The PDK used here is ASAP7 with modified .lib files: the timing, capacitance and power values were changed, while the .lef, .gds and wire RC files are unchanged. All results below are for the modified .lib, and differ from what the original PDK gives.

`src/rtl/drap_ifetch_pc_unit_if.sv`:
```
// Fetch-unit bus bundle: the instruction-memory request/ack channel, the
// decode-side valid/ready channel and the redirect inputs.
interface drap_ifetch_pc_unit_if #(
   parameter int B      = 32,
   parameter int BOFF_W = 16,
   parameter int JIDX_W = 26
);
   // instruction memory channel
   logic              imem_req;
   logic [B-1:0]      imem_addr;
   logic              imem_ack;
   logic [B-1:0]      imem_rdata;

   // decode channel
   logic [B-1:0]      instr;
   logic [B-1:0]      instr_pc;
   logic              instr_valid;
   logic              instr_ready;

   // redirect inputs
   logic              br_taken;
   logic [B-1:0]      br_pc;
   logic [BOFF_W-1:0] br_off;
   logic              jmp;
   logic [JIDX_W-1:0] jmp_idx;
   logic              jr;
   logic [B-1:0]      jr_target;
   logic              align_err;

   // fetch unit side
   modport master (
      output imem_req, imem_addr, instr, instr_pc, instr_valid, align_err,
      input  imem_ack, imem_rdata, instr_ready,
      input  br_taken, br_pc, br_off, jmp, jmp_idx, jr, jr_target
   );

   // memory / decode / branch-unit side
   modport slave (
      input  imem_req, imem_addr, instr, instr_pc, instr_valid, align_err,
      output imem_ack, imem_rdata, instr_ready,
      output br_taken, br_pc, br_off, jmp, jmp_idx, jr, jr_target
   );
endinterface

```
`src/rtl/drap_ifetch_pc_unit.sv`:
```
// Instruction-fetch PC unit. Holds the PC, issues one outstanding fetch at a
// time to instruction memory, buffers one fetched word for decode and
// redirects on jr / jmp / taken branch (priority in that order). A redirect
// that arrives while a fetch is in flight marks that fetch as squashed so its
// data is dropped when the ack finally comes back.
module drap_ifetch_pc_unit #(
   parameter int           B        = 32,
   parameter logic [B-1:0] RESET_PC = '0,
   parameter int           INC      = 4,
   parameter int           BOFF_W   = 16,
   parameter int           JIDX_W   = 26
) (
   input  logic                  clk,
   input  logic                  rst_n,
   drap_ifetch_pc_unit_if.master bus
);

   typedef enum logic [1:0] {
      S_IDLE = 2'd0,
      S_REQ  = 2'd1,
      S_HOLD = 2'd2
   } state_t;

   localparam logic [B-1:0] INC_B = B'(INC);
   // low bits replaced by the jump index (index plus the two byte bits)
   localparam logic [B-1:0] JMASK = {B{1'b1}} >> (B - JIDX_W - 2);

   state_t              r_state;
   state_t              w_state_nxt;
   logic [B-1:0]        r_pc;
   logic [B-1:0]        w_pc_nxt;
   logic [B-1:0]        r_pc_req;
   logic [B-1:0]        w_pc_req_nxt;
   logic [B-1:0]        r_instr;
   logic [B-1:0]        w_instr_nxt;
   logic [B-1:0]        r_instr_pc;
   logic [B-1:0]        w_instr_pc_nxt;
   logic                r_instr_valid;
   logic                w_instr_valid_nxt;
   logic                r_squash;
   logic                w_squash_nxt;
   logic                r_align_err;
   logic                w_align_err_nxt;

   logic                w_redir;
   logic [B-1:0]        w_base;
   logic signed [BOFF_W-1:0] w_boff;
   logic signed [B-1:0] w_boff_ext;
   logic [B-1:0]        w_jr_tgt;
   logic [B-1:0]        w_jmp_tgt;
   logic [B-1:0]        w_br_tgt;
   logic [B-1:0]        w_target;

   // Redirect target arithmetic; every add is B bits and wraps.
   assign w_redir    = bus.jr | bus.jmp | bus.br_taken;
   assign w_base     = bus.br_pc + INC_B;
   assign w_boff     = bus.br_off;
   assign w_boff_ext = B'(w_boff);
   assign w_jr_tgt   = {bus.jr_target[B-1:2], 2'b00};
   assign w_jmp_tgt  = (w_base & ~JMASK) | B'({bus.jmp_idx, 2'b00});
   assign w_br_tgt   = $unsigned($signed(w_base) + (w_boff_ext <<< 2));

   // Redirect priority: jr over jmp over taken branch.
   always_comb begin
      w_target = w_br_tgt;
      if (bus.jr) begin
         w_target = w_jr_tgt;
      end else if (bus.jmp) begin
         w_target = w_jmp_tgt;
      end
   end

   // State and datapath registers, cleared asynchronously.
   always_ff @(posedge clk or negedge rst_n) begin
      if (!rst_n) begin
         r_state       <= S_IDLE;
         r_pc          <= RESET_PC;
         r_pc_req      <= RESET_PC;
         r_instr       <= '0;
         r_instr_pc    <= '0;
         r_instr_valid <= 1'b0;
         r_squash      <= 1'b0;
         r_align_err   <= 1'b0;
      end else begin
         r_state       <= w_state_nxt;
         r_pc          <= w_pc_nxt;
         r_pc_req      <= w_pc_req_nxt;
         r_instr       <= w_instr_nxt;
         r_instr_pc    <= w_instr_pc_nxt;
         r_instr_valid <= w_instr_valid_nxt;
         r_squash      <= w_squash_nxt;
         r_align_err   <= w_align_err_nxt;
      end
   end

   // Next-state logic for the fetch sequencer and the single-entry buffer.
   always_comb begin
      w_state_nxt       = r_state;
      w_pc_nxt          = r_pc;
      w_pc_req_nxt      = r_pc_req;
      w_instr_nxt       = r_instr;
      w_instr_pc_nxt    = r_instr_pc;
      w_instr_valid_nxt = r_instr_valid;
      w_squash_nxt      = r_squash;
      // a misaligned jr target is truncated; flag it for one cycle
      w_align_err_nxt   = bus.jr & (|bus.jr_target[1:0]);

      case (r_state)
         S_IDLE: begin
            // one quiet cycle after reset; a redirect here replaces RESET_PC
            w_state_nxt = S_REQ;
            if (w_redir) begin
               w_pc_nxt          = w_target;
               w_pc_req_nxt      = w_target;
               w_instr_valid_nxt = 1'b0;
            end
         end

         S_REQ: begin
            if (bus.imem_ack) begin
               if (w_redir || r_squash) begin
                  // stale data: drop it and immediately refetch from the new pc
                  w_squash_nxt = 1'b0;
                  if (w_redir) begin
                     w_pc_nxt     = w_target;
                     w_pc_req_nxt = w_target;
                  end else begin
                     w_pc_req_nxt = r_pc;
                  end
               end else begin
                  w_instr_nxt       = bus.imem_rdata;
                  w_instr_pc_nxt    = r_pc_req;
                  w_instr_valid_nxt = 1'b1;
                  w_pc_nxt          = r_pc_req + INC_B;
                  w_state_nxt       = S_HOLD;
               end
            end else if (w_redir) begin
               // request address must stay stable; remember to drop its data
               w_pc_nxt     = w_target;
               w_squash_nxt = 1'b1;
            end
         end

         S_HOLD: begin
            if (w_redir) begin
               // redirect flushes the buffer even if decode accepts this cycle
               w_pc_nxt          = w_target;
               w_pc_req_nxt      = w_target;
               w_instr_valid_nxt = 1'b0;
               w_state_nxt       = S_REQ;
            end else if (bus.instr_ready) begin
               w_instr_valid_nxt = 1'b0;
               w_pc_req_nxt      = r_pc;
               w_state_nxt       = S_REQ;
            end
         end

         default: begin
            w_state_nxt = S_IDLE;
         end
      endcase
   end

   assign bus.imem_req    = (r_state == S_REQ);
   assign bus.imem_addr   = r_pc_req;
   assign bus.instr       = r_instr;
   assign bus.instr_pc    = r_instr_pc;
   assign bus.instr_valid = r_instr_valid;
   assign bus.align_err   = r_align_err;

endmodule

```
`src/flat_wrapper.sv`:
```
// flat-port wrapper written by rule: the top's interface ports become plain ports
module drap_ifetch_pc_unit_flat 
#(
   parameter int           B        = 32,
   parameter logic [B-1:0] RESET_PC = '0,
   parameter int           INC      = 4,
   parameter int           BOFF_W   = 16,
   parameter int           JIDX_W   = 26
)
  (clk, rst_n, bus_imem_req, bus_imem_addr, bus_instr, bus_instr_pc, bus_instr_valid, bus_align_err, bus_imem_ack, bus_imem_rdata, bus_instr_ready, bus_br_taken, bus_br_pc, bus_br_off, bus_jmp, bus_jmp_idx, bus_jr, bus_jr_target);
  drap_ifetch_pc_unit_if #(.B(B), .BOFF_W(BOFF_W), .JIDX_W(JIDX_W)) bus_i ();
  input  logic clk;
  input  logic rst_n;
  output wire logic [$bits(bus_i.imem_req)-1:0] bus_imem_req;
  output wire logic [$bits(bus_i.imem_addr)-1:0] bus_imem_addr;
  output wire logic [$bits(bus_i.instr)-1:0] bus_instr;
  output wire logic [$bits(bus_i.instr_pc)-1:0] bus_instr_pc;
  output wire logic [$bits(bus_i.instr_valid)-1:0] bus_instr_valid;
  output wire logic [$bits(bus_i.align_err)-1:0] bus_align_err;
  input wire logic [$bits(bus_i.imem_ack)-1:0] bus_imem_ack;
  input wire logic [$bits(bus_i.imem_rdata)-1:0] bus_imem_rdata;
  input wire logic [$bits(bus_i.instr_ready)-1:0] bus_instr_ready;
  input wire logic [$bits(bus_i.br_taken)-1:0] bus_br_taken;
  input wire logic [$bits(bus_i.br_pc)-1:0] bus_br_pc;
  input wire logic [$bits(bus_i.br_off)-1:0] bus_br_off;
  input wire logic [$bits(bus_i.jmp)-1:0] bus_jmp;
  input wire logic [$bits(bus_i.jmp_idx)-1:0] bus_jmp_idx;
  input wire logic [$bits(bus_i.jr)-1:0] bus_jr;
  input wire logic [$bits(bus_i.jr_target)-1:0] bus_jr_target;
  assign bus_imem_req = bus_i.imem_req;
  assign bus_imem_addr = bus_i.imem_addr;
  assign bus_instr = bus_i.instr;
  assign bus_instr_pc = bus_i.instr_pc;
  assign bus_instr_valid = bus_i.instr_valid;
  assign bus_align_err = bus_i.align_err;
  assign bus_i.imem_ack = bus_imem_ack;
  assign bus_i.imem_rdata = bus_imem_rdata;
  assign bus_i.instr_ready = bus_instr_ready;
  assign bus_i.br_taken = bus_br_taken;
  assign bus_i.br_pc = bus_br_pc;
  assign bus_i.br_off = bus_br_off;
  assign bus_i.jmp = bus_jmp;
  assign bus_i.jmp_idx = bus_jmp_idx;
  assign bus_i.jr = bus_jr;
  assign bus_i.jr_target = bus_jr_target;
  drap_ifetch_pc_unit #(.B(B), .RESET_PC(RESET_PC), .INC(INC), .BOFF_W(BOFF_W), .JIDX_W(JIDX_W)) u_core (.clk(clk), .rst_n(rst_n), .bus(bus_i));
endmodule
```
`config.mk`:
```
export PLATFORM = asap7
export DESIGN_NAME = drap_ifetch_pc_unit_flat
export DESIGN_NICKNAME = d
export VERILOG_FILES = /design/src/rtl/drap_ifetch_pc_unit_if.sv /design/src/rtl/drap_ifetch_pc_unit.sv /design/src/flat_wrapper.sv
export SDC_FILE = /design/constraint.sdc
export NUM_CORES = 1
export LEC_CHECK = 0
export BC_NLDM_LIB_FILES = /design/modified/asap7sc7p5t_AO_RVT_FF_nldm_211120.lib /design/modified/asap7sc7p5t_INVBUF_RVT_FF_nldm_220122.lib /design/modified/asap7sc7p5t_OA_RVT_FF_nldm_211120.lib /design/modified/asap7sc7p5t_SIMPLE_RVT_FF_nldm_211120.lib /design/modified/asap7sc7p5t_SEQ_RVT_FF_nldm_220123.lib
export BUFFER_PORTS_ARGS = -buffer_cell BUFx4_ASAP7_75t_R
export CAP_MARGIN = 20
export CELL_PAD_IN_SITES_DETAIL_PLACEMENT = 0
export CELL_PAD_IN_SITES_GLOBAL_PLACEMENT = 1
export CORE_MARGIN = 2.5
export CORE_UTILIZATION = 48
export CORNER = BC
export DETAILED_ROUTE_END_ITERATION = 8
export GPL_ROUTABILITY_DRIVEN = 0
export HOLD_SLACK_MARGIN = 6.0
export PLACE_DENSITY = 0.86
export SLEW_MARGIN = 10
export SYNTH_ARGS = -nofsm -noshare
export SYNTH_HDL_FRONTEND = slang
export SYNTH_SLANG_ARGS = --single-unit
```
`constraint.sdc`:
```
# times in ps, capacitances in fF
create_clock -name clk -period 1020 [get_ports clk]
set_input_delay 102 -clock clk [delete_from_list [all_inputs] [get_ports clk]]
set_output_delay 102 -clock clk [all_outputs]
set_load 2 [all_outputs]
```
`asap7_excerpts/config.mk`:
```
# From asap7/config.mk (excerpt)
# The design's config.mk overrides what is set with ?=.
export DONT_USE_CELLS          = *x1p*_ASAP7* *xp*_ASAP7*
export DONT_USE_CELLS          += SDF* ICG*
export IO_PLACER_H             ?= M4
export IO_PLACER_V             ?= M5
export PLACE_DENSITY ?= 0.60
export MIN_ROUTING_LAYER       ?= M2
export MIN_CLK_ROUTING_LAYER   ?= M4
export MAX_ROUTING_LAYER       ?= M7
```
`asap7_excerpts/tech.lef`:
```
# From asap7/lef/asap7_tech_1x_201209.lef (excerpt)
LAYER M1
  TYPE ROUTING ;
  DIRECTION VERTICAL ;
  PITCH 0.036 ;
  WIDTH 0.018 ;
END M1
LAYER M2
  TYPE ROUTING ;
  DIRECTION HORIZONTAL ;
  WIDTH 0.018 ;
  PITCH 0.045 0.036 ;
END M2
LAYER M3
  TYPE ROUTING ;
  DIRECTION VERTICAL ;
  PITCH 0.036 ;
  WIDTH 0.018 ;
END M3
LAYER M4
  TYPE ROUTING ;
  DIRECTION HORIZONTAL ;
  PITCH 0.048 ;
  WIDTH 0.024 ;
END M4
LAYER M5
  TYPE ROUTING ;
  DIRECTION VERTICAL ;
  PITCH 0.048 ;
  WIDTH 0.024 ;
END M5
LAYER M6
  TYPE ROUTING ;
  DIRECTION HORIZONTAL ;
  PITCH 0.064 ;
  WIDTH 0.032 ;
END M6
LAYER M7
  TYPE ROUTING ;
  DIRECTION VERTICAL ;
  PITCH 0.064 ;
  WIDTH 0.032 ;
  TYPE ROUTING ;
  DIRECTION VERTICAL ;
END M7
# From asap7/lef/asap7sc7p5t_28_R_1x_220121a.lef (excerpt)
SITE asap7sc7p5t
  CLASS CORE ;
  SIZE 0.054 BY 0.270 ;
END asap7sc7p5t
```
`asap7_excerpts/setRC.tcl`:
```
# From asap7/setRC.tcl (excerpt)
# kohm/um and fF/um, for estimates until the routed wires are extracted.
set_layer_rc -layer M2 -resistance 4.62311E-02 -capacitance 1.84542E-01
set_layer_rc -layer M3 -resistance 3.63251E-02 -capacitance 1.53955E-01
set_layer_rc -layer M4 -resistance 2.03083E-02 -capacitance 1.89434E-01
set_layer_rc -layer M5 -resistance 1.93005E-02 -capacitance 1.71593E-01
set_layer_rc -layer M6 -resistance 1.18619E-02 -capacitance 1.76146E-01
set_layer_rc -layer M7 -resistance 1.25311E-02 -capacitance 1.47030E-01
set_wire_rc -signal -resistance 3.23151E-02 -capacitance 1.73323E-01
set_wire_rc -clock -resistance 5.13971E-02 -capacitance 1.44549E-01
```
`asap7_excerpts/modified/cells.lib`:
```
/* modified .lib: these are not the original PDK's values */
/* Excerpt of the modified library that the flow read. Cells: for some kinds of gate, the type with
   the most total area after synthesis of the first run. Some cells of the worst setup path after
   layout of the first run are included. Some of that path's arcs have their delay table, with only
   the index points near the path's slews and loads. Where several tables fit an arc's edges, the
   slowest sets its delay; tables that set no delay on this path are left out. Further tables are
   examples, with their first few index points only. All files have the units and conditions of the
   first. Other cells, attributes and tables are omitted. */
/* /design/modified/asap7sc7p5t_AO_RVT_FF_nldm_211120.lib (modified) */
library (asap7sc7p5t_AO_RVT_FF_nldm_211120) {
  delay_model : table_lookup;
  capacitive_load_unit (1,ff);
  leakage_power_unit : "1pW";
  time_unit : "1ps";
  voltage_unit : "1V";
  input_threshold_pct_fall : 50;
  input_threshold_pct_rise : 50;
  nom_voltage : 0.77;
  output_threshold_pct_fall : 50;
  output_threshold_pct_rise : 50;
  slew_lower_threshold_pct_fall : 10;
  slew_lower_threshold_pct_rise : 10;
  slew_upper_threshold_pct_fall : 90;
  slew_upper_threshold_pct_rise : 90;
  lu_table_template (delay_template_7x7_x1) {
    variable_1 : input_net_transition;
    variable_2 : total_output_net_capacitance;
  }
  power_lut_template (power_template_7x7_x1) {
    variable_1 : input_transition_time;
    variable_2 : total_output_net_capacitance;
  }
  cell (AO21x1_ASAP7_75t_R) {
    area : 0.08748;
    leakage_power () {
      value : 50.8494;
    }
    pin (Y) {
      direction : output;
      function : "(A1 * A2) + (B)";
      max_capacitance : 46.08;
      internal_power () {
        related_pin : "B";
        when : "(!A1 * !A2)";
        rise_power (power_template_7x7_x1) {
          index_1 ("5, 10, 20");
          index_2 ("0.72, 1.44");
          values ( \
            "0.191827, 0.200851", \
            "0.182616, 0.190042", \
            "0.177223, 0.183955" \
          );
        }
      }
    }
    pin (A1) {
      direction : input;
      capacitance : 0.613808;
      rise_capacitance : 0.613808;
      fall_capacitance : 0.605481;
    }
    pin (A2) {
      direction : input;
      capacitance : 0.627831;
      rise_capacitance : 0.627831;
      fall_capacitance : 0.627661;
    }
    pin (B) {
      direction : input;
      capacitance : 0.628118;
      rise_capacitance : 0.62055;
      fall_capacitance : 0.628118;
    }
  }
  cell (AOI22x1_ASAP7_75t_R) {
    area : 0.1458;
    pin (Y) {
      direction : output;
      function : "(!A1 * !B1) + (!A1 * !B2) + (!A2 * !B1) + (!A2 * !B2)";
      max_capacitance : 46.08;
      timing () {
        related_pin : "B1";
        timing_sense : negative_unate;
        timing_type : combinational;
        when : "(!A1 * A2 * B2)";
        cell_rise (delay_template_7x7_x1) {
          index_1 ("5, 10, 20");
          index_2 ("0.72, 1.44");
          values ( \
            "10.0897, 12.0979", \
            "11.4235, 13.4373", \
            "13.698, 15.9241" \
          );
        }
      }
    }
    pin (A1) {
      direction : input;
      capacitance : 1.18692;
      rise_capacitance : 1.18692;
      fall_capacitance : 1.1701;
    }
    pin (A2) {
      direction : input;
      capacitance : 1.32161;
      rise_capacitance : 1.32161;
      fall_capacitance : 1.32118;
    }
    pin (B1) {
      direction : input;
      capacitance : 1.09216;
      rise_capacitance : 1.09144;
      fall_capacitance : 1.09216;
    }
    pin (B2) {
      direction : input;
      capacitance : 1.23607;
      rise_capacitance : 1.22161;
      fall_capacitance : 1.23607;
    }
  }
}
/* /design/modified/asap7sc7p5t_INVBUF_RVT_FF_nldm_220122.lib (modified) */
library (asap7sc7p5t_INVBUF_RVT_FF_nldm_211120) {
  lu_table_template (delay_template_7x7_x1) {
    variable_1 : input_net_transition;
    variable_2 : total_output_net_capacitance;
  }
  cell (BUFx2_ASAP7_75t_R) {
    area : 0.0729;
    leakage_power () {
      value : 84.3692;
    }
    pin (Y) {
      direction : output;
      function : "A";
      max_capacitance : 92.16;
    }
    pin (A) {
      direction : input;
      capacitance : 0.502027;
      rise_capacitance : 0.502027;
      fall_capacitance : 0.501734;
    }
  }
  cell (BUFx4_ASAP7_75t_R) {
    area : 0.10206;
    pin (Y) {
      direction : output;
      function : "A";
      max_capacitance : 184.32;
      timing () {
        related_pin : "A";
        timing_sense : positive_unate;
        timing_type : combinational;
        cell_rise (delay_template_7x7_x1) {
          index_1 ("5, 10");
          index_2 ("5.76, 11.52");
          values ( \
            "13.8081, 16.8218", \
            "14.8901, 17.9311" \
          );
        }
      }
    }
    pin (A) {
      direction : input;
      capacitance : 0.50631;
      rise_capacitance : 0.50631;
      fall_capacitance : 0.505895;
    }
  }
  cell (INVx1_ASAP7_75t_R) {
    area : 0.04374;
    leakage_power () {
      value : 18.9174;
    }
    pin (Y) {
      direction : output;
      function : "!A";
      max_capacitance : 46.08;
      timing () {
        related_pin : "A";
        timing_sense : negative_unate;
        timing_type : combinational;
        cell_rise (delay_template_7x7_x1) {
          index_1 ("5, 10");
          index_2 ("0.72, 1.44, 2.88");
          values ( \
            "5.45694, 7.53187, 11.5949", \
            "7.00985, 9.29875, 13.3435" \
          );
        }
      }
    }
    pin (A) {
      direction : input;
      capacitance : 0.533298;
      rise_capacitance : 0.533269;
      fall_capacitance : 0.533298;
    }
  }
}
/* /design/modified/asap7sc7p5t_OA_RVT_FF_nldm_211120.lib (modified) */
library (asap7sc7p5t_OA_RVT_FF_nldm_211120) {
  lu_table_template (delay_template_7x7_x1) {
    variable_1 : input_net_transition;
    variable_2 : total_output_net_capacitance;
  }
  cell (OA21x2_ASAP7_75t_R) {
    area : 0.10206;
    leakage_power () {
      value : 86.4269;
    }
    pin (Y) {
      direction : output;
      function : "(A1 * B) + (A2 * B)";
      max_capacitance : 92.16;
      timing () {
        related_pin : "A1";
        timing_sense : positive_unate;
        timing_type : combinational;
        cell_rise (delay_template_7x7_x1) {
          index_1 ("5, 10");
          index_2 ("1.44, 2.88");
          values ( \
            "12.6241, 14.6666", \
            "13.8037, 15.8467" \
          );
        }
      }
    }
    pin (A1) {
      direction : input;
      capacitance : 0.513236;
      rise_capacitance : 0.5064;
      fall_capacitance : 0.513236;
    }
    pin (A2) {
      direction : input;
      capacitance : 0.538247;
      rise_capacitance : 0.538247;
      fall_capacitance : 0.538189;
    }
    pin (B) {
      direction : input;
      capacitance : 0.528146;
      rise_capacitance : 0.528146;
      fall_capacitance : 0.522279;
    }
  }
}
/* /design/modified/asap7sc7p5t_SIMPLE_RVT_FF_nldm_211120.lib (modified) */
library (asap7sc7p5t_SIMPLE_RVT_FF_nldm_250407) {
  lu_table_template (delay_template_7x7) {
    variable_1 : input_net_transition;
    variable_2 : total_output_net_capacitance;
  }
  power_lut_template (power_template_7x7) {
    variable_1 : input_transition_time;
    variable_2 : total_output_net_capacitance;
  }
  cell (AND2x2_ASAP7_75t_R) {
    area : 0.08748;
    cell_leakage_power : 60.3171;
    leakage_power () {
      value : 60.3171;
    }
    pin (Y) {
      direction : output;
      function : "(A * B)";
      max_capacitance : 92.16;
    }
    pin (A) {
      direction : input;
      capacitance : 0.469387;
      rise_capacitance : 0.469387;
      fall_capacitance : 0.460016;
    }
    pin (B) {
      direction : input;
      capacitance : 0.478919;
      rise_capacitance : 0.478195;
      fall_capacitance : 0.478919;
    }
  }
  cell (AND4x1_ASAP7_75t_R) {
    area : 0.10206;
    pin (Y) {
      direction : output;
      function : "(A * B * C * D)";
      max_capacitance : 46.08;
      timing () {
        related_pin : "B";
        timing_sense : positive_unate;
        timing_type : combinational;
        cell_rise (delay_template_7x7) {
          index_1 ("10, 20, 40, 80, 160, 320");
          index_2 ("1.44, 2.88, 5.76, 11.52, 23.04, 46.08");
          values ( \
            "22.2033, 26.6486, 34.3694, 48.6723, 76.5635, 132.133", \
            "24.0088, 28.4545, 36.1738, 50.476, 78.3851, 133.955", \
            "26.9392, 31.4804, 39.3527, 53.7073, 81.6447, 137.178", \
            "31.2683, 35.8531, 43.7305, 58.2722, 86.3565, 141.919", \
            "37.7009, 42.4014, 50.3635, 64.8704, 93.0322, 148.933", \
            "47.3863, 52.3919, 60.5998, 75.2704, 103.443, 159.24" \
          );
        }
      }
    }
    pin (A) {
      direction : input;
      capacitance : 0.5458;
      rise_capacitance : 0.544802;
      fall_capacitance : 0.5458;
    }
    pin (B) {
      direction : input;
      capacitance : 0.509503;
      rise_capacitance : 0.509503;
      fall_capacitance : 0.500752;
    }
    pin (C) {
      direction : input;
      capacitance : 0.508052;
      rise_capacitance : 0.508052;
      fall_capacitance : 0.498525;
    }
    pin (D) {
      direction : input;
      capacitance : 0.522946;
      rise_capacitance : 0.522946;
      fall_capacitance : 0.512814;
    }
  }
  cell (MAJx2_ASAP7_75t_R) {
    area : 0.13122;
    cell_leakage_power : 142.974;
    leakage_power () {
      value : 142.974;
    }
    pin (Y) {
      direction : output;
      function : "(A * B) + (A * C) + (B * C)";
      max_capacitance : 92.16;
      timing () {
        related_pin : "A";
        timing_sense : positive_unate;
        timing_type : combinational;
        cell_rise (delay_template_7x7) {
          index_1 ("5, 10, 20");
          index_2 ("1.44, 2.88");
          values ( \
            "17.918, 20.6902", \
            "19.4753, 22.2432", \
            "22.5558, 25.3155" \
          );
        }
      }
    }
    pin (A) {
      direction : input;
      capacitance : 0.640286;
      rise_capacitance : 0.640286;
      fall_capacitance : 0.63999;
    }
    pin (B) {
      direction : input;
      capacitance : 1.21318;
      rise_capacitance : 1.20246;
      fall_capacitance : 1.21318;
    }
    pin (C) {
      direction : input;
      capacitance : 1.04475;
      rise_capacitance : 1.04227;
      fall_capacitance : 1.04475;
    }
  }
  cell (NAND2x1_ASAP7_75t_R) {
    area : 0.08748;
    cell_leakage_power : 94.1994;
    leakage_power () {
      value : 94.1994;
    }
    pin (Y) {
      direction : output;
      function : "(!A) + (!B)";
      max_capacitance : 46.08;
      timing () {
        related_pin : "A";
        timing_sense : negative_unate;
        timing_type : combinational;
        cell_rise (delay_template_7x7) {
          index_1 ("5, 10");
          index_2 ("0.72, 1.44");
          values ( \
            "5.35091, 6.73247", \
            "6.48185, 7.87166" \
          );
        }
      }
    }
    pin (A) {
      direction : input;
      capacitance : 1.03582;
      rise_capacitance : 1.03582;
      fall_capacitance : 1.0035;
    }
    pin (B) {
      direction : input;
      capacitance : 1.03733;
      rise_capacitance : 1.03578;
      fall_capacitance : 1.03733;
    }
  }
  cell (NOR2x1_ASAP7_75t_R) {
    area : 0.08748;
    cell_leakage_power : 49.5427;
    leakage_power () {
      value : 49.5427;
    }
    pin (Y) {
      direction : output;
      function : "(!A * !B)";
      max_capacitance : 46.08;
      timing () {
        related_pin : "A";
        timing_sense : negative_unate;
        timing_type : combinational;
        cell_rise (delay_template_7x7) {
          index_1 ("5, 10");
          index_2 ("0.72, 1.44, 2.88");
          values ( \
            "7.20765, 9.21438, 13.1393", \
            "8.5023, 10.5731, 14.5176" \
          );
        }
      }
    }
    pin (A) {
      direction : input;
      capacitance : 1.01318;
      rise_capacitance : 0.979058;
      fall_capacitance : 1.01318;
    }
    pin (B) {
      direction : input;
      capacitance : 1.0269;
      rise_capacitance : 1.0269;
      fall_capacitance : 1.02507;
    }
  }
  cell (OR3x1_ASAP7_75t_R) {
    area : 0.08748;
    cell_leakage_power : 49.5086;
    leakage_power () {
      value : 49.5086;
    }
    pin (Y) {
      direction : output;
      function : "(A) + (B) + (C)";
      max_capacitance : 46.08;
    }
    pin (A) {
      direction : input;
      capacitance : 0.68638;
      rise_capacitance : 0.68638;
      fall_capacitance : 0.68509;
    }
    pin (B) {
      direction : input;
      capacitance : 0.643846;
      rise_capacitance : 0.631533;
      fall_capacitance : 0.643846;
    }
    pin (C) {
      direction : input;
      capacitance : 0.678581;
      rise_capacitance : 0.664821;
      fall_capacitance : 0.678581;
    }
  }
  cell (OR4x1_ASAP7_75t_R) {
    area : 0.10206;
    pin (Y) {
      direction : output;
      function : "(A) + (B) + (C) + (D)";
      max_capacitance : 46.08;
      timing () {
        related_pin : "D";
        timing_sense : positive_unate;
        timing_type : combinational;
        cell_fall (delay_template_7x7) {
          index_1 ("20, 40");
          index_2 ("0.72, 1.44, 2.88");
          values ( \
            "25.0007, 27.5959, 31.8275", \
            "27.1397, 29.7899, 34.0826" \
          );
        }
      }
    }
    pin (A) {
      direction : input;
      capacitance : 0.689777;
      rise_capacitance : 0.689777;
      fall_capacitance : 0.688149;
    }
    pin (B) {
      direction : input;
      capacitance : 0.644327;
      rise_capacitance : 0.632251;
      fall_capacitance : 0.644327;
    }
    pin (C) {
      direction : input;
      capacitance : 0.642951;
      rise_capacitance : 0.629649;
      fall_capacitance : 0.642951;
    }
    pin (D) {
      direction : input;
      capacitance : 0.661965;
      rise_capacitance : 0.647504;
      fall_capacitance : 0.661965;
    }
  }
  cell (TIEHIx1_ASAP7_75t_R) {
    area : 0.04374;
    cell_leakage_power : 0.596744;
    leakage_power () {
      value : 0.596744;
    }
    pin (H) {
      direction : output;
      function : "1";
    }
  }
  cell (XNOR2x2_ASAP7_75t_R) {
    area : 0.16038;
    cell_leakage_power : 98.7936;
    leakage_power () {
      value : 98.7936;
    }
    pin (Y) {
      direction : output;
      function : "(A * B) + (!A * !B)";
      max_capacitance : 92.16;
      timing () {
        related_pin : "B";
        timing_sense : non_unate;
        timing_type : combinational;
        cell_rise (delay_template_7x7) {
          index_1 ("10, 20");
          index_2 ("2.88, 5.76, 11.52");
          values ( \
            "25.9352, 30.3275, 38.6859", \
            "28.7788, 33.1744, 41.5339" \
          );
        }
      }
      internal_power () {
        related_pin : "B";
        rise_power (power_template_7x7) {
          index_1 ("5, 10, 20");
          index_2 ("1.44, 2.88, 5.76");
          values ( \
            "1.08907, 1.10626, 1.12084", \
            "1.07867, 1.09483, 1.1103", \
            "1.07236, 1.08884, 1.10446" \
          );
        }
      }
    }
    pin (A) {
      direction : input;
      capacitance : 0.909082;
      rise_capacitance : 0.903697;
      fall_capacitance : 0.909082;
    }
    pin (B) {
      direction : input;
      capacitance : 0.852046;
      rise_capacitance : 0.852046;
      fall_capacitance : 0.771302;
    }
  }
}
/* /design/modified/asap7sc7p5t_SEQ_RVT_FF_nldm_220123.lib (modified) */
library (asap7sc7p5t_SEQ_RVT_FF_nldm_220123) {
  lu_table_template (delay_template_7x7) {
    variable_1 : input_net_transition;
    variable_2 : total_output_net_capacitance;
  }
  power_lut_template (passive_power_template_7x1) {
    variable_1 : input_transition_time;
  }
  cell (DFFASRHQNx1_ASAP7_75t_R) {
    area : 0.37908;
    leakage_power () {
      value : 163.977;
    }
    pin (QN) {
      direction : output;
      function : "IQN";
      max_capacitance : 46.08;
      timing () {
        related_pin : "CLK";
        timing_sense : non_unate;
        timing_type : rising_edge;
        cell_rise (delay_template_7x7) {
          index_1 ("5, 10, 20");
          index_2 ("0.72, 1.44, 2.88");
          values ( \
            "22.5358, 24.6902, 28.2463", \
            "23.46, 25.6206, 29.1784", \
            "25.1117, 27.2726, 30.8301" \
          );
        }
      }
    }
    pin (CLK) {
      direction : input;
      capacitance : 0.49812;
      rise_capacitance : 0.49812;
      fall_capacitance : 0.497928;
      internal_power () {
        when : "(!D * !RESETN * !SETN * !QN)";
        rise_power (passive_power_template_7x1) {
          index_1 ("5, 10, 20");
          values ( \
            "0.48168, 0.47471, 0.46796" \
          );
        }
      }
    }
    pin (D) {
      direction : input;
      capacitance : 0.617195;
      rise_capacitance : 0.617195;
      fall_capacitance : 0.614306;
    }
    pin (RESETN) {
      direction : input;
      capacitance : 0.79488;
      rise_capacitance : 0.79488;
      fall_capacitance : 0.7923;
    }
    pin (SETN) {
      direction : input;
      capacitance : 1.15282;
      rise_capacitance : 1.15049;
      fall_capacitance : 1.15282;
    }
    ff (IQN,IQNN) {
      clear : "!SETN";
      clocked_on : "CLK";
      next_state : "!D";
      preset : "!RESETN";
    }
  }
}
```
The following results are with the modified .lib, not the original.
* Word-level counts from Yosys, hierarchy flattened
Cells that the tools add are included.
** Storage, ports and cells
- Bits in registers :: 133
- Input bits :: 145
- Output and inout port bits :: 99
** Cells by class
- Add/sub/neg operators :: 3
- Eq/ne operators :: 8
- Multiplexer cells :: 26
- Bitwise operators :: 5
- Reductions and logical operators :: 12
** Operators with widths (number)
- $mux W32 :: 10
- $pmux W32 S3 :: 1
- $add A32 B3 Y32 const B :: 2
- $pmux W32 S2 :: 1
- $add A32 B18 Y32 :: 1
- $or A32 B28 Y32 :: 1
- $reduce_and A5 Y1 :: 2
- $reduce_and A3 Y1 :: 3
- $mux W1 :: 8
- $mux W2 :: 4
- $ne A2 B1 Y1 const B :: 4
- $pmux W2 S3 :: 1
- $reduce_bool A2 Y1 :: 2
- $reduce_or A2 Y1 :: 2
- $ne A3 B2 Y1 const B :: 1
- $pmux W1 S3 :: 1
- $reduce_bool A3 Y1 :: 1
- $eq A2 B1 Y1 const B :: 1
- $eq A2 B2 Y1 const B :: 1
- $logic_not A2 Y1 :: 1
- $ne A2 B2 Y1 const B :: 1
- $or A1 B1 Y1 :: 2
- $and A1 B1 Y1 :: 1
- $logic_or A1 B1 Y1 :: 1
- $not A1 Y1 :: 1

* Longest topological paths before layout
Gate-level depths: netlist of the first run.
- Word-level depth :: 8
- Gate-level depth with buffers :: 17

* Least setup slack after synthesis of the first run
OpenSTA, ideal clock, no wires.
- Kind :: in2reg
- Start point :: input port bus_br_pc[2]
- End point :: register u_core.r_pc[27]
- Data arrival time :: 460.5 ps
- Data required time :: 1016.5 ps
- Slack :: 556.0 ps
- Stages on the path :: 16
- Path through :: BUFx2 > XOR2x2 > FAx1 > FAx1 > AND3x1 > OR4x1 > OA211x2 > AO32x1 > AO211x2 > AO31x2 > AOI21x1 > OR2x2 > XNOR2x2 > AO211x2 > AO33x2 > AO22x1
** On the way
- Word-level cells in the longest chain between the ends :: 8
** Ends and longest elaborated chain
- start, declared :: line flat_wrapper.sv:24 : input wire logic [$bits(bus_i.br_pc)-1:0] bus_br_pc;
- $add A32 B3 Y32 * :: line drap_ifetch_pc_unit.sv:56 : assign w_base = bus.br_pc + INC_B;
- $add A32 B18 Y32 * :: line drap_ifetch_pc_unit.sv:61 : assign w_br_tgt = $unsigned($signed(w_base) + (w_boff_ext <<< 2));
- $mux W32 * :: line drap_ifetch_pc_unit.sv:68 : end else if (bus.jmp) begin
- $mux W32 * :: line drap_ifetch_pc_unit.sv:66 : if (bus.jr) begin
- $mux W32 *
- $mux W32 :: line drap_ifetch_pc_unit.sv:121 : if (w_redir || r_squash) begin
- $mux W32 :: line drap_ifetch_pc_unit.sv:120 : if (bus.imem_ack) begin
- $pmux W32 S2 * :: line drap_ifetch_pc_unit.sv:108 : case (r_state)
- end signal, assigned :: line drap_ifetch_pc_unit.sv:86 : r_pc <= w_pc_nxt;
- end, declared :: line drap_ifetch_pc_unit.sv:30 : logic [B-1:0] r_pc;
Mark *: on every way between the ends. The rest lies on a longest branch, timed or not.
A chain may end at the register's enable or synchronous reset.

* Final worst setup path of the first run
- Start point :: input port bus_br_pc[2]
- End point :: register u_core.r_pc_req[30] (netlist: u_core.bus.imem_addr[30])
** On the way
- Word-level cells in the longest chain between the ends :: 8
- Elaborated cells on any way between the ends :: 11
- Those cells by class :: add/sub (2); mux (8); bitwise (1)
** Ends and longest elaborated chain
- $add A32 B3 Y32 * :: line drap_ifetch_pc_unit.sv:56
- $add A32 B18 Y32 or $or A32 B28 Y32 (tied branches) :: line drap_ifetch_pc_unit.sv:61, drap_ifetch_pc_unit.sv:60
- $mux W32 * :: line drap_ifetch_pc_unit.sv:68
- $mux W32 * :: line drap_ifetch_pc_unit.sv:66
- $mux W32 :: line drap_ifetch_pc_unit.sv:112 : if (w_redir) begin
- $mux W32 :: line drap_ifetch_pc_unit.sv:121
- $mux W32 :: line drap_ifetch_pc_unit.sv:120
- $pmux W32 S3 * :: line drap_ifetch_pc_unit.sv:108
- end signal, assigned :: line drap_ifetch_pc_unit.sv:87 : r_pc_req <= w_pc_req_nxt;
- end, declared :: line drap_ifetch_pc_unit.sv:32 : logic [B-1:0] r_pc_req;
Mark *: on every way between the ends. The rest lies on a longest branch, timed or not. The select of a mux whose other input is x is not followed.

* Use of the excerpt's cells after synthesis of the first run
** Instances and area
- DFFASRHQNx1 :: number 133, area 50.418 um^2
- XNOR2x2 :: number 73, area 11.708 um^2
- AO21x1 :: number 118, area 10.323 um^2
- AND2x2 :: number 89, area 7.786 um^2
- NAND2x1 :: number 87, area 7.611 um^2
- INVx1 :: number 164, area 7.173 um^2
- OA21x2 :: number 70, area 7.144 um^2
- BUFx2 :: number 89, area 6.488 um^2
- AND4x1 :: number 35, area 3.572 um^2
- OR3x1 :: number 35, area 3.062 um^2
- AOI22x1 :: number 20, area 2.916 um^2
- OR4x1 :: number 16, area 1.633 um^2
- NOR2x1 :: number 17, area 1.487 um^2
- MAJx2 :: number 5, area 0.656 um^2
- TIEHIx1 :: number 1, area 0.044 um^2
- types not in the excerpt (25) :: number 303, area 38.666 um^2
- total :: number 1255, area 160.686 um^2

* Worst setup path after layout of the first run, arc by arc
With extracted wires. A load is pins plus wire; the timer also models wire resistance, so a delay can differ from the table's value at that load.
** Start of the path
- Kind :: in2reg
- Input arrival :: 102.0 ps
** Arc by arc
- BUFx4 :: timing arc A -> Y, edges rise -> rise, wire delay to the input 0.1 ps, slew at the input 0.2 ps, output load 8.30 fF, arc delay 13.7 ps, arrival at the output 115.8 ps
- AND4x1 :: timing arc B -> Y, edges rise -> rise, wire delay to the input 1.1 ps, slew at the input 13.0 ps, output load 17.84 fF, arc delay 61.5 ps, arrival at the output 178.4 ps
- AND3x1 :: timing arc A -> Y, edges rise -> rise, wire delay to the input 6.5 ps, slew at the input 109.5 ps, output load 13.34 fF, arc delay 58.9 ps, arrival at the output 243.8 ps
- AND4x1 :: timing arc B -> Y, edges rise -> rise, wire delay to the input 4.4 ps, slew at the input 82.3 ps, output load 1.93 fF, arc delay 32.9 ps, arrival at the output 281.2 ps
- XNOR2x2 :: timing arc B -> Y, edges rise -> fall, wire delay to the input 0.1 ps, slew at the input 17.4 ps, output load 2.11 fF, arc delay 30.6 ps, arrival at the output 311.9 ps
- XNOR2x2 :: timing arc B -> Y, edges fall -> rise, wire delay to the input 0.1 ps, slew at the input 11.2 ps, output load 6.03 fF, arc delay 30.8 ps, arrival at the output 342.8 ps
- AND4x1 :: timing arc A -> Y, edges rise -> rise, wire delay to the input 0.6 ps, slew at the input 25.1 ps, output load 1.88 fF, arc delay 25.8 ps, arrival at the output 369.2 ps
- AO221x1 :: timing arc B1 -> Y, edges rise -> rise, wire delay to the input 0.1 ps, slew at the input 16.3 ps, output load 1.09 fF, arc delay 23.1 ps, arrival at the output 392.4 ps
- AO31x2 :: timing arc B -> Y, edges rise -> rise, wire delay to the input 0.1 ps, slew at the input 12.7 ps, output load 2.71 fF, arc delay 23.6 ps, arrival at the output 416.0 ps
- AOI211x1 :: timing arc A2 -> Y, edges rise -> fall, wire delay to the input 0.3 ps, slew at the input 14.7 ps, output load 1.77 fF, arc delay 20.2 ps, arrival at the output 436.6 ps
- OR4x1 :: timing arc D -> Y, edges fall -> fall, wire delay to the input 0.1 ps, slew at the input 28.7 ps, output load 1.41 fF, arc delay 28.4 ps, arrival at the output 465.0 ps
- AO32x1 :: timing arc A2 -> Y, edges fall -> fall, wire delay to the input 0.2 ps, slew at the input 13.0 ps, output load 1.36 fF, arc delay 26.1 ps, arrival at the output 491.3 ps
- AOI22x1 :: timing arc B1 -> Y, edges fall -> rise, wire delay to the input 0.1 ps, slew at the input 13.5 ps, output load 1.00 fF, arc delay 13.0 ps, arrival at the output 504.5 ps
** At the end point
- Data arrival time :: 504.6 ps
- Data required time :: 1046.6 ps
- Slack :: 542.1 ps

The following results are with the modified .lib, not the original.
==> results of run 1 <==
final cells by class:
type                    instances  share of cell area
clock inverters                15             0.00670
repair buffers                246               0.130
well taps                     134              0.0202
multi-input cells             867               0.499
tie cells                     133              0.0301
clock buffers                  17              0.0174
inverters                     164              0.0371
flip-flops and latches        133               0.261
logic make-up (layout without fill, tap and decap cells):
kind of cell	after synthesis	after routing	share of synthesized area
compound gates	399	399	0.289
simple gates	371	371	0.215
buf+inv	254	442	0.0856
flops	133	133	0.314
xor+xnor	90	90	0.0900
fa+ha+maj	7	7	0.00662
other cells	1	133	0.000272
metrics by stage:
stage               instance area [um^2]  hold slack (ps)  utilization  std cells
finish                               194             25.6        0.586       1709
floorplan                            166             24.4            -       1387
detailed placement                   189             25.5        0.572       1677
global route                         194             26.4        0.586       1709
CTS                                  194             25.5        0.586       1709
global placement                     189             25.3        0.572       1677
routing by layer:
layer | vias up | GRT usage | wire, um
M6 | 0 | 0 | 0
M7 | - | 0 | 0
M3 | 873 | 0.190 | 2070
M5 | 0 | 0.0347 | 257
M4 | 181 | 0.0376 | 549
M2 | 6895 | 0.207 | 1540
M1 | 4817 | - | -
flip-flops by register name (all words and copies together) (netlist names):
signal / flops
u_core.bus.align_err: 1
u_core.bus.imem_addr: 32
u_core.bus.instr: 32
u_core.bus.instr_pc: 32
u_core.bus.instr_valid: 1
u_core.r_pc: 32
u_core.r_squash: 1
u_core.r_state: 2
final timing paths:
check | endpoint | slack (ps) | start | depth (start not counted)
worst min register to register | u_core.r_pc[4] | 26 | u_core.r_pc[4] | 1
min in group asynchronous | u_core.bus.instr[14] | 80 | rst_n | 1
worst max register to register | u_core.r_pc[30] | 630 | u_core.bus.imem_addr[3] | 11
max in group asynchronous | u_core.r_pc[12] | 861 | rst_n | 1
worst min-delay path | u_core.r_pc[4] | 26 | u_core.r_pc[4] | 1
worst max-delay path | u_core.bus.imem_addr[30] | 542 | bus_br_pc[2] | 13
cells in the final DEF (no fill, tap or decap), types with 20 or more instances in the layout:
| cell type | count |
|---|---|
| OR2x2 | 23 |
| AND4x1 | 35 |
| OA21x2 | 70 |
| AO21x1 | 118 |
| AOI22x1 | 20 |
| BUFx4 | 244 |
| DFFASRHQNx1 | 133 |
| XNOR2x2 | 73 |
| INVx1 | 164 |
| OA211x2 | 58 |
| AND3x1 | 40 |
| AO22x1 | 24 |
| TIEHIx1 | 133 |
| OR3x1 | 35 |
| AND2x2 | 89 |
| NAND2x1 | 87 |
| OAI21x1 | 21 |
| AOI21x1 | 34 |
critical path, cell delays in order:
cell	delay, ps
BUFx4	14
AND4x1	62
AND3x1	59
AND4x1	33
XNOR2x2	31
XNOR2x2	31
AND4x1	26
AO221x1	23
AO31x2	24
AOI211x1	20
OR4x1	28
AO32x1	26
AOI22x1	13
where the power goes:
group	internal, uW	switching, uW
clock network	90.1	83.9
registers	334	30.7
logic	198	141
==> reports/metrics.cfg, run 1 <==
[status]
status = finished clean

[finish]
nNetsFinal = 1709
seq_area_um2 = 50.4
diodes = 0
drive_above_1_share = 0.406
fillerInstances = 1846
multiInputGateArea_um2 = 96.5
areaGrowthSynthToFinish_pct = 20.4

[place]
dpl.hpwl_um = 3480
io_buffers = 243
preCtsSetupSlack_ps = 512

[route]
ant_nets = 0
drc = 0
drt-initial-drc-count = 333
routedWlPerCell_um = 2.58
vias = 12766
dr.pass1.iters = 4
via_per_inst = 7.47
wl_um = 4410

[yosys]
ys_seq_elements = 133
seq_area_frac_synth = 0.314
synth_cells = 1255
yosys.area.top_type_share = 0.314
syn_area_um2 = 161
async_flop_share = 1.00
synthDistinctLibCells = 40
synthFlopType = DFFASRHQNx1
ys_top_cells_by_area = DFFASRHQNx1 31%, XNOR2x2 7.3%, AO21x1 6.4%
synth_common_cells = 164 x INVx1, 133 x DFFASRHQNx1, 118 x AO21x1
syn_avg_cell_area_um2 = 0.128
yosysWarnings = 1
yosysMostFrequentCell = INVx1
synth_top_area_cell = DFFASRHQNx1

[clock_tree]
clock-sinks = 133
cts_made_buffers = 17
ctsResizeCount = 0
cts-root-buf = BUFx4
post-cts-setup-buffer-count = 0
clk_pin_slew_worst_paths_ps = 8
ctsHoldBuffers = 0
h-tree-depth = 4
cts_tree = built
clock_latency_ps = 41
clock_path_buffers = 2

[timing]
slew_viol_final = 0
min_period_ps = 478
fin_crit_sh = 0.469
fin_skew_ps = 5.12
worstMarginPinSlew_ps = 264
max_slew_margin = 0.174
clock.fmax_mhz = 2090
setup_viol = 0
rsz0062_at_grt = no
fin_tns_setup_ps = 0
hold_viol = 0
layout_setup_ws_ps = 542

[hold_path]
hold_path.class = register to register

[critical_path]
criticalPathCategory = primary input to register
cp-end-kind = register
cp.required_ps = 1047
cp-start-kind = primary input
crit_fanout = 21
arrival_ps = 505

[global_route]
grt_use_total = 0.0963
grt_pass1_wl_um = 6630
grt_pass1_vias = 11453
grt-ovfl-total = 0
grt_max_degree = 134

[pwr]
ir_drop_uv = 1380
cellLeakagePower_uw = 0.0883
power_uw = 878
power.density_mw_per_mm2 = 4540

[job]
maxCapViolCount = 0

[die]
die_w_um = 23.3
io_pins = 244
dieArea_um2 = 543
die_h_um = 23.3
core_area_um2 = 330
start_util = 0.487
rows = 67

Power figures use the tool's default switching activity.
==> inputs of run 2 (changes only) <==
- CORE_UTILIZATION: 48 -> 40
- PLACE_DENSITY: 0.86 -> 0.77
- clock period: 1020 -> 390 ps (I/O delays scaled with it)
The following results are with the modified .lib, not the original.
==> run 2 against run 1 <==
  * Non-clock buffer count grew 25
  * Sequential power increased to 2.6 times the previous value
  * Highest routed layer unchanged
  * Global-route usage down 1.0 points
  * Clock power grew to 2.6 times the previous value
==> reports/metrics.cfg, run 2 (synthesis results as in run 1) <==
[clock_tree]
ctsResizeCount = 0  ; unchanged
clock_path_buffers = 2  ; unchanged
clk_pin_slew_worst_paths_ps = 8  ; about the same
cts_made_buffers = 17  ; unchanged
cts-root-buf = BUFx4
ctsHoldBuffers = 0  ; unchanged
cts_tree = built
clock-sinks = 133  ; unchanged
h-tree-depth = 4  ; unchanged
clock_latency_ps = 39  ; -2 ps
post-cts-setup-buffer-count = 0  ; unchanged

[global_route]
grt_pass1_vias = 11388  ; -0.57%
grt_use_total = 0.0861  ; -0.0102
grt_max_degree = 134  ; unchanged
grt_pass1_wl_um = 6780  ; +2.2%
grt-ovfl-total = 0  ; unchanged

[timing]
slew_viol_final = 0  ; unchanged
max_slew_margin = 0.192  ; +0.0174
setup_viol = 0  ; unchanged
min_period_ps = 367
hold_viol = 0  ; unchanged
clock.fmax_mhz = 2730
fin_crit_sh = 0.940
fin_tns_setup_ps = 0  ; unchanged
worstMarginPinSlew_ps = 259  ; -5.58 ps
hold_ws_ps = 10.5  ; -15.1 ps
rsz0062_at_grt = no
fin_skew_ps = 2.72  ; -2.40 ps

[critical_path]
cp.required_ps = 418  ; -628 ps
startpoint = u_core.bus.imem_addr[3]
criticalPathCategory = register to register
cp-start-kind = register
ff2ff_setup_slack_ps = 23  ; -607 ps
arrival_ps = 395  ; -110 ps
slowest_delay_ps = 40  ; -21 ps
cp-endpoint = u_core.r_pc[30]
path_cells = OR5x1, OR5x1, OR4x1, OR5x1, OR3x1, OR3x1, OR3x1, OR4x1, XNOR2x1, AO22x1, AOI21x1
r2r-end = u_core.r_pc[30]
rr_worst_depth = 11  ; unchanged
rr_startpoint = u_core.bus.imem_addr[3]
crit_fanout = 5  ; -76%
cp_slowest_cell = OR5x1
cp-end-kind = register

[place]
dpl.hpwl_um = 3640  ; +4.6%
dpl-instance-area_um2 = 191  ; +1.3%
io_buffers = 243  ; unchanged

[pwr]
power_uw = 2310  ; +160%
cellLeakagePower_uw = 0.0916  ; +3.7%
ir_drop_uv = 3490  ; +150%
p_seq_frac = 0.412  ; -0.004
p_comb_frac = 0.389  ; +0.003
p_clk_frac = 0.199  ; about the same
p_sw_frac = 0.292  ; +0.000910
switchingPower_uw = 675  ; +160%
intPower_uw = 1640  ; +160%
power.density_mw_per_mm2 = 11700  ; +160%

[route]
ant_nets = 0  ; unchanged
wl_um = 4600  ; +4.2%
dr.pass1.iters = 4  ; unchanged
m3WireLength_um = 2070  ; -0.15%
wl_m4_um = 563  ; +2.6%
drc = 0  ; unchanged
m2_length_um = 1690  ; +10%
via_per_inst = 7.47  ; about the same
vias = 13048  ; +2.2%
routedWlPerCell_um = 2.63  ; +2.0%
drt-initial-drc-count = 345  ; +3.6%

[die]
io_pins = 244  ; unchanged
rows = 73  ; +9.0%
dieArea_um2 = 627  ; +16%
core_area_um2 = 394  ; +19%
die_w_um = 25.0  ; +7.5%
start_util = 0.408  ; -0.0786
die_h_um = 25.0  ; +7.5%

[job]
maxCapViolCount = 0  ; unchanged

[finish]
nNetsFinal = 1734  ; +1.5%
drive_above_1_share = 0.416  ; +0.00928
layout_common_cells = 244 x BUFx4, 164 x INVx1, 133 x DFFASRHQNx1, 133 x TIEHIx1, 118 x AO21x1
fin_area_um2 = 197  ; +1.6%
diodes = 0  ; unchanged
areaGrowthSynthToFinish_pct = 22.4
final_common_cell = BUFx4
fin_util = 0.500  ; -0.0866

[status]
status = finished clean

[hold_path]
hold_path.class = primary input to async pin

[run 2: changes by cell type in the layout (fill, tap and decap cells not counted), sizes merged]
cell,before,now
BUF,263,290
INV,179,177
[run 2: area by class of cell]
cell class                 instances  area [um^2]
inverter                         164         7.17
clock inverter                    13         1.21
fill                            2166          197
sequential                       133         50.4
timing repair buffer             271         27.8
tap                              146         4.26
tie                              133         5.82
clock buffer                      19         3.51
multi-input combinational        867         96.5
[run 2: critical path, delay by kind of cell (launching register included)]
family           cells  cell delay (ps)
AND/OR/NAND/NOR      8              266
AO/OA/AOI/OAI        2               35
flip-flops           1               32
XOR/XNOR             1               19
[run 2: metal layers]
metal | global-route usage | vias up | part of all wire
M1 | - | 4869 | -
M2 | 0.195 | 7177 | 0.37
M3 | 0.160 | 855 | 0.45
M5 | 0.0351 | 0 | 0.059
M7 | 0 | - | 0
M6 | 0 | 0 | 0
M4 | 0.0330 | 147 | 0.12
[run 2: power groups by stage]
stage	registers [uW]	clock network, uW	logic [uW]
final	952	460	899
after global routing	958	482	942
after CTS	954	467	904
after detailed placement	962	0	902
after global placement	961	0	898
after floorplan	948	0	625
[run 2: worst min-delay path by stage]
stage	from	endpoint	slack, ps	cells past startpoint
2_1_floorplan	u_core.r_pc[4]	u_core.r_pc[4]	24	1
3_3_place_gp	u_core.r_pc[4]	u_core.r_pc[4]	25	1
3_5_place_dp	u_core.r_pc[4]	u_core.r_pc[4]	26	1
4_1_cts	bus_jr_target[1]	u_core.bus.align_err	14	2
5_1_grt	rst_n	u_core.bus.instr[11]	9	1
6_report	rst_n	u_core.bus.instr[11]	11	1
[run 2: through the flow]
| step | worst slack (ps) | instances |
|---|---|---|
| after floorplan | 0.219 | 1387 |
| after global placement | 1.20 | 1712 |
| after detailed placement | -1.90 | 1712 |
| after CTS | 26.6 | 1744 |
| after global routing | 15.8 | 1746 |
| final | 23.4 | 1746 |
==> inputs of run 3 (changes only) <==
- CORE_UTILIZATION: 40 -> 45
- PLACE_DENSITY: 0.77 -> 0.82
- REMOVE_ABC_BUFFERS: not set -> 1
- clock period: 390 -> 419 ps (I/O delays scaled with it)
The following results are with the modified .lib, not the original.
==> run 3 against run 2 <==
  * Count of clock-buffer cells in the layout did not move
  * Clock power fell by 10%
  * Cell area shrank 0.84%
  * Hold slack gained 0.26 ps
  * Clock skew is 0.74 ps higher
  * Combinational power down 8.3%
  * Non-clock buffer count shrank 11
  * Global-route usage rose by 0.27 points
  * Sequential cell count unchanged
  * Setup slack better by 11 ps
  * Critical endpoint is now u_core.r_pc[27]
  * Highest routed layer unchanged
==> reports/metrics.cfg, run 3 (synthesis results as in run 1) <==
[timing]
min_period_ps = 385
fin_skew_ps = 3.46  ; +0.743 ps
clock.fmax_mhz = 2600
max_slew_margin = 0.516  ; +0.324
hold_viol = 0  ; unchanged
setup_viol = 0  ; unchanged
fin_crit_sh = 0.919
worstMarginPinSlew_ps = 155  ; -104 ps
rsz0062_at_grt = no
slew_viol_final = 0  ; unchanged
hold_ws_ps = 10.8  ; +0.265 ps

[route]
drt-initial-drc-count = 296  ; -14%
wl_m4_um = 447  ; -21%
dr.pass1.iters = 4  ; unchanged
routedWlPerCell_um = 2.50  ; -4.9%
via_per_inst = 7.49  ; +0.19%
m3WireLength_um = 1860  ; -9.9%
drc = 0  ; unchanged
highest_layer = M5
ant_nets = 0  ; unchanged
m2_length_um = 1710  ; +1.1%
wl_um = 4320  ; -5.9%
vias = 12931  ; -0.90%

[global_route]
grt_pass1_wl_um = 6480  ; -4.3%
grt_max_degree = 134  ; unchanged
grt_pass1_vias = 11605  ; +1.9%
grt-ovfl-total = 0  ; unchanged
grt_use_total = 0.0888  ; +0.00274

[finish]
multiInputGateArea_um2 = 96.5  ; unchanged
final_common_cell = BUFx4
layout_common_cells = 244 x BUFx4, 164 x INVx1, 133 x DFFASRHQNx1, 133 x TIEHIx1, 118 x AO21x1
nNetsFinal = 1723  ; -0.63%
fin_area_um2 = 195  ; -0.84%
seq_area_um2 = 50.4  ; unchanged
fillerInstances = 1948  ; -10%
areaGrowthSynthToFinish_pct = 21.4
diodes = 0  ; unchanged
drive_above_1_share = 0.412  ; -0.00405
fin_util = 0.556  ; +0.0560
fin_cells = 1727  ; -1.1%

[die]
dieArea_um2 = 571  ; -8.9%
start_util = 0.458  ; +0.0496
die_w_um = 23.9  ; -4.6%
die_h_um = 23.9  ; -4.6%
io_pins = 244  ; unchanged
rows = 69  ; -5.5%
core_area_um2 = 351  ; -11%

[place]
io_buffers = 243  ; unchanged
dp.cells = 1694  ; -1.1%
dpl.hpwl_um = 3290  ; -9.5%
dpl-instance-area_um2 = 190  ; -0.58%

[critical_path]
path_delay_family = compound AO/OA/AOI/OAI gates
path_cells = BUFx4, XOR2x2, FAx1, FAx1, AND3x1, OR4x1, OA211x2, AO32x1, AO211x2, AO31x2, AOI21x1, OR2x2, XNOR2x2, AO211x2, AO33x2, AO22x1
ff2ff_setup_slack_ps = 43  ; +20 ps
crit_fanout = 9  ; +4
slowest_delay_ps = 40  ; about the same
cp.required_ps = 451  ; +33 ps
arrival_ps = 417  ; +22 ps
cp-start-kind = primary input
cp-end-kind = register
cp_slowest_cell = FAx1
cp_num_buf_inv = 1  ; +1
criticalPathCategory = primary input to register

[pwr]
p_seq_frac = 0.417  ; +0.005
power_uw = 2120  ; -8.1%
switchingPower_uw = 609  ; -9.8%
intPower_uw = 1510  ; -7.4%
ir_drop_uv = 3170  ; -9.3%
p_comb_frac = 0.388  ; about the same
power.density_mw_per_mm2 = 10900  ; -7.4%
p_sw_frac = 0.287  ; -0.00536
p_clk_frac = 0.194  ; -0.005
cellLeakagePower_uw = 0.0899  ; -1.8%

[clock_tree]
cts_tree = built
h-tree-depth = 4  ; unchanged
clk_pin_slew_worst_paths_ps = 7  ; about the same
ctsHoldBuffers = 0  ; unchanged
clock-sinks = 133  ; unchanged
clock_latency_ps = 40  ; about the same
cts-root-buf = BUFx4
cts_made_buffers = 17  ; unchanged
clock_path_buffers = 2  ; unchanged
ctsResizeCount = 0  ; unchanged
post-cts-setup-buffer-count = 0  ; unchanged

[hold_path]
hold_path.class = primary input to async pin

[job]
maxCapViolCount = 0  ; unchanged

[status]
status = finished clean

-- run 3: cell count changes in the layout (fill, tap and decap cells not counted) --
cell / previous run / this run
BUFx16f: 2 / 1
BUFx3: 24 / 14
INVx2: 1 / 3
INVx3: 3 / 6
INVx5: 2 / 1
INVx6: 4 / 0
-- run 3: power groups by stage --
stage / registers (uW) / logic, uW / clock network (uW)
4_1_cts: 888 / 830 / 418
5_1_grt: 893 / 865 / 433
6_report: 886 / 824 / 413
3_3_place_gp: 894 / 824 / 0
2_1_floorplan: 885 / 556 / 0
3_5_place_dp: 896 / 828 / 0
-- run 3: layout make-up --
type / instances / area share
Tap cell: 138 / 0.0206
Clock inverter: 13 / 0.00501
Clock buffer: 19 / 0.0180
Inverter: 164 / 0.0368
Tie cell: 133 / 0.0298
Timing Repair Buffer: 260 / 0.137
Sequential cell: 133 / 0.258
Multi-Input combinational cell: 867 / 0.495
-- run 3: metrics by stage --
stage          setup WS (ps)  TNS (ps)
2_1_floorplan          -81.7     -1841
3_3_place_gp            2.83         0
3_5_place_dp           -1.60     -1.60
4_1_cts                 35.9         0
5_1_grt                 23.4         0
6_report                34.1         0
-- run 3: routing by layer --
layer  GRT usage  up-vias
M2         0.211     7187
M1             -     4847
M3         0.159      753
M7             0        -
M6             0        0
M5        0.0397        0
M4        0.0275      144
-- run 3: worst paths after layout --
path,start,end,cells past startpoint
hold reg to reg,u_core.r_pc[14],u_core.r_pc[14],1
setup / recovery,bus_br_pc[2],u_core.r_pc[27],16
min in group clk,bus_jr_target[1],u_core.bus.align_err,2
hold / removal,rst_n,u_core.bus.instr[21],1
setup reg to reg,u_core.bus.imem_addr[3],u_core.r_pc[30],12
max in group asynchronous,rst_n,u_core.bus.align_err,2
